$ cat src/rtl/control_unit.sv
// Main decoder: 6-bit opcode in, nine registered datapath control strobes out.
// Define CONTROL_UNIT_ADDI_EN to also decode addi (001000); otherwise it is an undecoded opcode.
module control_unit (
    input  logic       clk,
    input  logic       rst_n,
    input  logic [5:0] ins_opCode,
    output logic       RegDst,
    output logic       ALUSrc,
    output logic       MemtoReg,
    output logic       RegWrite,
    output logic       MemRead,
    output logic       MemWrite,
    output logic       Branch,
    output logic       ALUOp1,
    output logic       ALUOp0
);

    typedef struct packed {
        logic       regDst;
        logic       aluSrc;
        logic       memToReg;
        logic       regWrite;
        logic       memRead;
        logic       memWrite;
        logic       branch;
        logic [1:0] aluOp;
    } ctrl_t;

    localparam logic [5:0] OP_RTYPE = 6'b000000;
    localparam logic [5:0] OP_LW    = 6'b100011;
    localparam logic [5:0] OP_SW    = 6'b101011;
    localparam logic [5:0] OP_BEQ   = 6'b000100;
    localparam logic [5:0] OP_ADDI  = 6'b001000;

    localparam logic [1:0] ALU_ADD   = 2'b00;
    localparam logic [1:0] ALU_SUB   = 2'b01;
    localparam logic [1:0] ALU_FUNCT = 2'b10;

    ctrl_t ctrlD;
    ctrl_t ctrlQ;

    // Unlisted opcodes fall through to all-zero so nothing writes state.
    always_comb begin
        ctrlD = '0;
        case (ins_opCode)
            OP_RTYPE: begin
                ctrlD.regDst   = 1'b1;
                ctrlD.regWrite = 1'b1;
                ctrlD.aluOp    = ALU_FUNCT;
            end
            OP_LW: begin
                ctrlD.aluSrc   = 1'b1;
                ctrlD.memToReg = 1'b1;
                ctrlD.regWrite = 1'b1;
                ctrlD.memRead  = 1'b1;
                ctrlD.aluOp    = ALU_ADD;
            end
            OP_SW: begin
                ctrlD.aluSrc   = 1'b1;
                ctrlD.memWrite = 1'b1;
                ctrlD.aluOp    = ALU_ADD;
            end
            OP_BEQ: begin
                ctrlD.branch   = 1'b1;
                ctrlD.aluOp    = ALU_SUB;
            end
`ifdef CONTROL_UNIT_ADDI_EN
            OP_ADDI: begin
                ctrlD.aluSrc   = 1'b1;
                ctrlD.regWrite = 1'b1;
                ctrlD.aluOp    = ALU_ADD;
            end
`endif
            default: ctrlD = '0;
        endcase
    end

    always_ff @(posedge clk) begin
        if (!rst_n) ctrlQ <= '0;
        else        ctrlQ <= ctrlD;
    end

    assign RegDst   = ctrlQ.regDst;
    assign ALUSrc   = ctrlQ.aluSrc;
    assign MemtoReg = ctrlQ.memToReg;
    assign RegWrite = ctrlQ.regWrite;
    assign MemRead  = ctrlQ.memRead;
    assign MemWrite = ctrlQ.memWrite;
    assign Branch   = ctrlQ.branch;
    assign ALUOp1   = ctrlQ.aluOp[1];
    assign ALUOp0   = ctrlQ.aluOp[0];

endmodule

$ cat config.mk
export PLATFORM = ihp-sg13g2
export DESIGN_NAME = control_unit
export DESIGN_NICKNAME = d
export VERILOG_FILES = /design/src/rtl/control_unit.sv
export SDC_FILE = /design/constraint.sdc
export NUM_CORES = 1
export LEC_CHECK = 0
export BUFFER_PORTS_ARGS = -buffer_cell sg13g2_buf_2
export CAP_MARGIN = 25
export CORE_AREA = 20 20 83 86
export DETAILED_ROUTE_END_ITERATION = 8
export DIE_AREA = 0 0 103 106
export SYNTH_ARGS = -nofsm -noshare
export SYNTH_HDL_FRONTEND = slang
export SYNTH_SLANG_ARGS = --single-unit
$ cat constraint.sdc
create_clock -name clk -period 1.2 [get_ports clk]
set_input_delay 0 -clock clk [delete_from_list [all_inputs] [get_ports clk]]
set_output_delay 0 -clock clk [all_outputs]
set_load 0.02 [all_outputs]
==> impl_metrics.csv, run 1 <==
group,metric,value,unit
layout,nFillCells,277,
layout,multiInputGateArea,161.5,sq um
yosys,synth_area,567.9,sq um
yosys,synth_cell_types,11,
timing,relSlewSlack,0.9418,
timing,finalHoldViolCount,0,
placed_design,place_ws,655.7,ps
setup_path,crit_family,"flip-flops",
hold_path,hp-class,"in -> reg",
routing,metal4WireLength,0,um
timing,tightest_slew,145.8,ps
yosys,yosysMostFrequentCell,"dfrbpq_1",
layout,seq_area,391.9,sq um
die,ioPinCount,17,
routing,via_count,217,
setup_path,worstSetupPathType,"reg -> out",
yosys,synth.avg_cell_area,23.66,sq um
yosys,synth_ff_type,"dfrbpq_1",
layout,drive_gt1_frac,0.4694,
routing,via_per_inst,4.429,
setup_path,critPathBufInv,1,
power,ir_drop,1.654,mV
setup_path,endpoint_kind,"output pin",
setup_path,arrival,440,ps
yosys,synthCells,24,
routing,routed.top_layer,"Metal3",
timing,fin_crit_sh,0.3648,
clock_tree,postCtsHoldBufs,0,
global_route,antenna_found_initial,0,
global_route,grt_use_total,0.01599,
clock_tree,postCtsSetupRepairBufs,0,
layout,areaGrowthSynthToFinish,38.02,%
clock_tree,cts_tree,"done",
yosys,synth_top_area_share,0.6901,
yosys,synth_comb_area_leader,"simple AND/OR/NAND/NOR gates",
die,row_count,16,
power,power_frac_comb,0.048,
run_status,status,"completed",
yosys,synth_simple_gate_area_frac,0.2843,
clock_tree,clock-sinks,8,
global_route,grt_pass1_wl,1620,um
timing,finalSetupViolCount,0,
yosys,synth_compound_area_frac,0,
timing,setup_tns,0,ps
global_route,grt_pass1_vias,261,
clock_tree,clk_path_buf_depth,2,
clock_tree,cts_htree_levels,1,
routing,wl_metal2,510,um
layout,antennaDiodeCount,0,
timing,setup_ws,762.3,ps
die,num_tap_cells,0,
hold_path,min_from,"ins_opCode[3]",
routing,drtIter0Drc,3,
power,powerDensity,620.0,mW/mm^2
hold_path,hold_path_depth,2,
clock_tree,path_clk_slew,50,ps
clock_tree,cts_made_buffers,3,
global_route,grt_overflow,0,
power,power_switching,0.06460,mW
setup_path,cp_max_fo,2,
routing,drt-pass1-iter-count,3,
timing,fmax,2285,MHz
layout,nets,59,
timing,rsz0062_at_grt,"false",
yosys,synth_area_leader_cell,"dfrbpq_1",
power,power_frac_seq,0.745,
yosys,ys_ff_latch,8,
setup_path,slowest_stage,"dfrbpq_1",
placed_design,routabilityCongestion,0.5244,
die,fp.dieW,103,um
routing,routedWlPerCell,21.65,um
timing,drv_fanout,0,
power,p_int,0.4212,mW
placed_design,numPortBuffers,16,
routing,wl_metal3,550,um
setup_path,critPathLaunchType,"flop",
power,clockPowerShare,0.207,
die,die_h,106,um
setup_path,cp_num_cells,1,
timing,drv_slew,0,
yosys,ys_seq_area_frac,0.6901,
yosys,synth_mux_area_frac,0,
clock_tree,ctsResizeCount,0,
global_route,grt_max_degree,6,
die,die-area,0.01092,sq mm
routing,route.final.wire_length,1061,um
yosys,synth_xor_area_frac,0,
setup_path,startpoint,"MemRead",
power,p_leak,188.1,nW
setup_path,crit_required,1200,ps
die,core_region_area,0.003774,sq mm
timing,fin_crit,437.7,ps
yosys,ys_warn_count,1,
die,start_util,0.1505,
setup_path,crit_path_cell_trace,"buf_2",
yosys,yosys-top-cells-area,"dfrbpq_1 69%, nor3_2 8.6%, and2_1 6.4%, and3_1 4.5%, nand2b_2 2.6%",
hold_path,hold_end,"MemRead",
routing,ant_nets,0,
power,p_sw_frac,0.1329,
job,maxCapViolCount,0,
setup_path,max_stage_delay,190,ps
yosys,synth_common_cells,"8 x dfrbpq_1, 4 x and2_1, 3 x nor3_2",
clock_tree,root_buffer,"buf_2",
routing,drcViolationCount,0,
[cell type report]
cell class,count,share of cell area
timing repair buffer,16,0.1852
tie,8,0.07407
clock buffer,3,0.03472
multi-input combinational,14,0.2060
sequential,8,0.5000
[registers in the layout, indices dropped and copies added (netlist names)]
register / cells
MemRead: 1
RegWrite: 1
RegDst: 1
Branch: 1
MemWrite: 1
ALUOp1: 1
ALUOp0: 1
ALUSrc: 1
[metrics by stage]
step	instance area, sq um	utilization	hold WS (ps)	total power, mW	cells
6_report	783.8	0.2077	5.867	0.4860	49
5_1_grt	783.8	0.2077	7.319	0.5026	49
4_1_cts	783.8	0.2077	11.59	0.4870	49
3_5_place_dp	756.6	0.2005	171.0	0.3902	46
3_3_place_gp	756.6	0.2005	160.1	0.3895	46
2_1_floorplan	618.7	-	60.26	0.3768	31
[placed cells by master (no fill, tap or decap)]
cell	Yosys	routed
and2_1	4	4
dfrbpq_1	8	8
nor4_1	1	1
and3_1	2	2
buf_2	0	19
nand3_1	1	1
tiehi	1	8
nand2b_1	1	1
nor2_1	1	1
nand2b_2	1	1
nor3_2	3	3
[metal layers]
layer | GRT usage | vias to the layer above
Metal3 | 0.02502 | 0
Metal2 | 0.04138 | 89
Metal5 | 0 | -
Metal1 | - | 128
Metal4 | 0 | 0
[worst max path at each step]
| stage | to |
|---|---|
| 2_1_floorplan | ALUOp0 |
| 3_3_place_gp | MemWrite |
| 3_5_place_dp | MemWrite |
| 4_1_cts | MemtoReg |
| 5_1_grt | MemtoReg |
| 6_report | MemtoReg |
[power groups by stage]
stage / Combinational, mW / Clock, mW / Sequential [mW]
detailed placement: 0.0234 / 0 / 0.367
floorplan: 0.00903 / 0 / 0.368
finish: 0.0234 / 0.101 / 0.362
global route: 0.0263 / 0.115 / 0.361
CTS: 0.0235 / 0.102 / 0.362
global placement: 0.0227 / 0 / 0.367
[logic make-up after synthesis]
family                 after synthesis
buffers and inverters                1
and+or+nand+nor                     14
DFF                                  8
other                                1
No activity file was read; power rests on OpenSTA's default activity.
==> inputs of run 2 (changes only) <==
Settings changed: ABC_AREA set to 1.
Clock period 1.2 ns to 0.8 ns, I/O delays scaled along.
==> run 2 against run 1 <==
  * Sequential share of layout area shrank 2.5 points
  * Design area increased by 5.3%
  * Via count is 15% higher
  * Sequential power increased by 50%
  * Flip-flop and latch count unchanged
  * Clock-buffer cell count unchanged
  * Worst setup slack got worse by 400 ps
  * Area after synthesis rose by 7.3%
  * Wire length grew 9.4%
  * Critical path type unchanged
  * Largest cell class unchanged
  * Highest routed layer unchanged
==> impl_metrics.csv, run 2 <==
group,metric,value,unit
clock_tree,cts_tree,"done",
yosys,synth_mux_area_frac,0,
layout,areaGrowthSynthToFinish,35.42,%
routing,drtIter0Drc,13,
yosys,synth_area_leader_cell,"dfrbpq_1",
yosys,yosys-top-cells-area,"dfrbpq_1 64%, inv_1 5.4%, nand2_1 3.6%, nand2_2 3.6%, nor2_2 3.6%",
power,clockPowerShare,0.210,
die,num_tap_cells,0,
power,power_frac_seq,0.735,
timing,fin_crit_sh,0.5451,
yosys,ys_ff_latch,8,
routing,metal4WireLength,0,um
power,power_switching,0.1047,mW
global_route,grt_overflow,0,
timing,setup_tns,0,ps
clock_tree,clk_path_buf_depth,2,
setup_path,critPathLaunchType,"flop",
routing,wl_metal3,643,um
die,row_count,16,
timing,relSlewSlack,0.9622,
die,die-area,0.01092,sq mm
yosys,ys_seq_area_frac,0.6429,
die,fp.dieW,103,um
clock_tree,cts_htree_levels,1,
timing,fin_crit,436.0,ps
setup_path,arrival,440,ps
power,p_leak,186.0,nW
clock_tree,cts_made_buffers,3,
layout,layout_common_cells,"19 x buf_2, 8 x dfrbpq_1, 8 x tiehi",
timing,finalSetupViolCount,0,
die,core_region_area,0.003774,sq mm
timing,finalHoldViolCount,0,
timing,drv_fanout,0,
timing,fmax,2293,MHz
yosys,synth_xor_area_frac,0,
setup_path,worstSetupPathType,"reg -> out",
routing,routedWlPerCell,19.68,um
clock_tree,postCtsSetupRepairBufs,0,
clock_tree,root_buffer,"buf_2",
yosys,synthCells,34,
global_route,grt_pass1_wl,1800,um
routing,drt-pass1-iter-count,2,
placed_design,placed_area,798.3,sq um
hold_path,hp-class,"in -> reg",
setup_path,crit_required,800,ps
routing,ant_nets,0,
hold_path,hold_path_depth,3,
routing,via_count,250,
power,p_sw_frac,0.1418,
setup_path,max_stage_delay,190,ps
layout,nets,69,
setup_path,endpoint_kind,"output pin",
die,die_h,106,um
yosys,synth_cell_types,14,
placed_design,numPortBuffers,16,
setup_path,crit_family,"flip-flops",
global_route,grt_use_total,0.01705,
setup_path,crit_path_cell_trace,"buf_2",
setup_path,slowest_stage,"dfrbpq_1",
routing,via_per_inst,4.237,
power,powerDensity,894.6,mW/mm^2
job,maxCapViolCount,0,
yosys,synth_ff_type,"dfrbpq_1",
layout,drive_gt1_frac,0.4576,
layout,layout_commonest_cell,"buf_2",
routing,drcViolationCount,0,
yosys,yosysMostFrequentCell,"dfrbpq_1",
layout,antennaDiodeCount,0,
run_status,status,"completed",
yosys,synth_top_area_share,0.6429,
placed_design,routabilityCongestion,0.5163,
yosys,synth_area,609.6,sq um
power,p_int,0.6336,mW
routing,wl_metal2,517,um
clock_tree,path_clk_slew,40,ps
power,power_frac_comb,0.055,
global_route,grt_max_degree,5,
clock_tree,clock-sinks,8,
power,ir_drop,1.964,mV
timing,tightest_slew,94.89,ps
yosys,synth_comb_area_leader,"simple AND/OR/NAND/NOR gates",
global_route,grt_pass1_vias,304,
yosys,ys_warn_count,1,
timing,drv_slew,0,
setup_path,critPathBufInv,1,
layout,final_area,825.6,sq um
timing,rsz0062_at_grt,"false",
yosys,synth_simple_gate_area_frac,0.2560,
timing,hold_slack,40.43,ps
global_route,antenna_found_initial,0,
setup_path,cp_max_fo,2,
layout,utilization,0.2188,
setup_path,cp_num_cells,1,
routing,route.final.wire_length,1161,um
die,ioPinCount,17,
clock_tree,postCtsHoldBufs,0,
yosys,synth_common_cells,"8 x dfrbpq_1, 6 x inv_1, 3 x nand2_1",
clock_tree,ctsResizeCount,0,
yosys,synth.avg_cell_area,17.93,sq um
yosys,synth_compound_area_frac,0,
die,start_util,0.1615,
==> run 2: changes by cell type after synthesis, sizes merged <==
cell    previous run  this run
and3               2         0
and2               4         0
nor4               1         0
nand2              0         5
nand3              1         2
inv                0         8
nor2               1         4
or2                0         1
nand2b             2         1
==> run 2: cell families (layout without fill, tap and decap cells) <==
group                  after synthesis  in the layout
buffers and inverters                9             27
DFF                                  8              8
other                                1              8
and+or+nand+nor                     16             16
==> run 2: cell type report <==
type	count	area, sq um
sequential	8	391.9
tie	8	58.06
multi-input combinational	16	156.0
fill	276	2948
clock buffer	3	27.22
timing repair buffer	16	145.2
inverter	8	47.17
==> run 2: power groups by stage <==
stage                     combinational (mW)  clock [mW]  sequential (mW)
final                                 0.0407       0.155            0.543
after global routing                  0.0452       0.178            0.542
after CTS                             0.0402       0.164            0.542
after detailed placement              0.0401           0            0.550
after global placement                0.0392           0            0.550
after floorplan                       0.0192           0            0.552
==> run 2: final timing paths <==
| check | from | end | slack, ps |
|---|---|---|---|
| max | MemRead | MemRead | 360 |
| min | ins_opCode[3] | MemWrite | 40 |
==> run 2: through the flow <==
step                power (mW)  instances  setup WS (ps)
detailed placement      0.5904         56          310.2
global placement        0.5894         56          331.5
global route            0.7642         59          325.1
CTS                     0.7461         59          351.8
finish                  0.7385         59          364.0
floorplan               0.5710         41          421.3
==> run 2: tightest hold or removal path, stage by stage <==
cell	delay, ps
buf_2	70
inv_1	50
nor2_1	40
==> run 2: per-layer routing <==
metal   track usage  share of wire  vias to the layer above
Metal1            -              -                      147
Metal2      0.03586           0.45                      103
Metal3      0.03259           0.55                        0
Metal4            0              0                        0
Metal5            0              0                        -
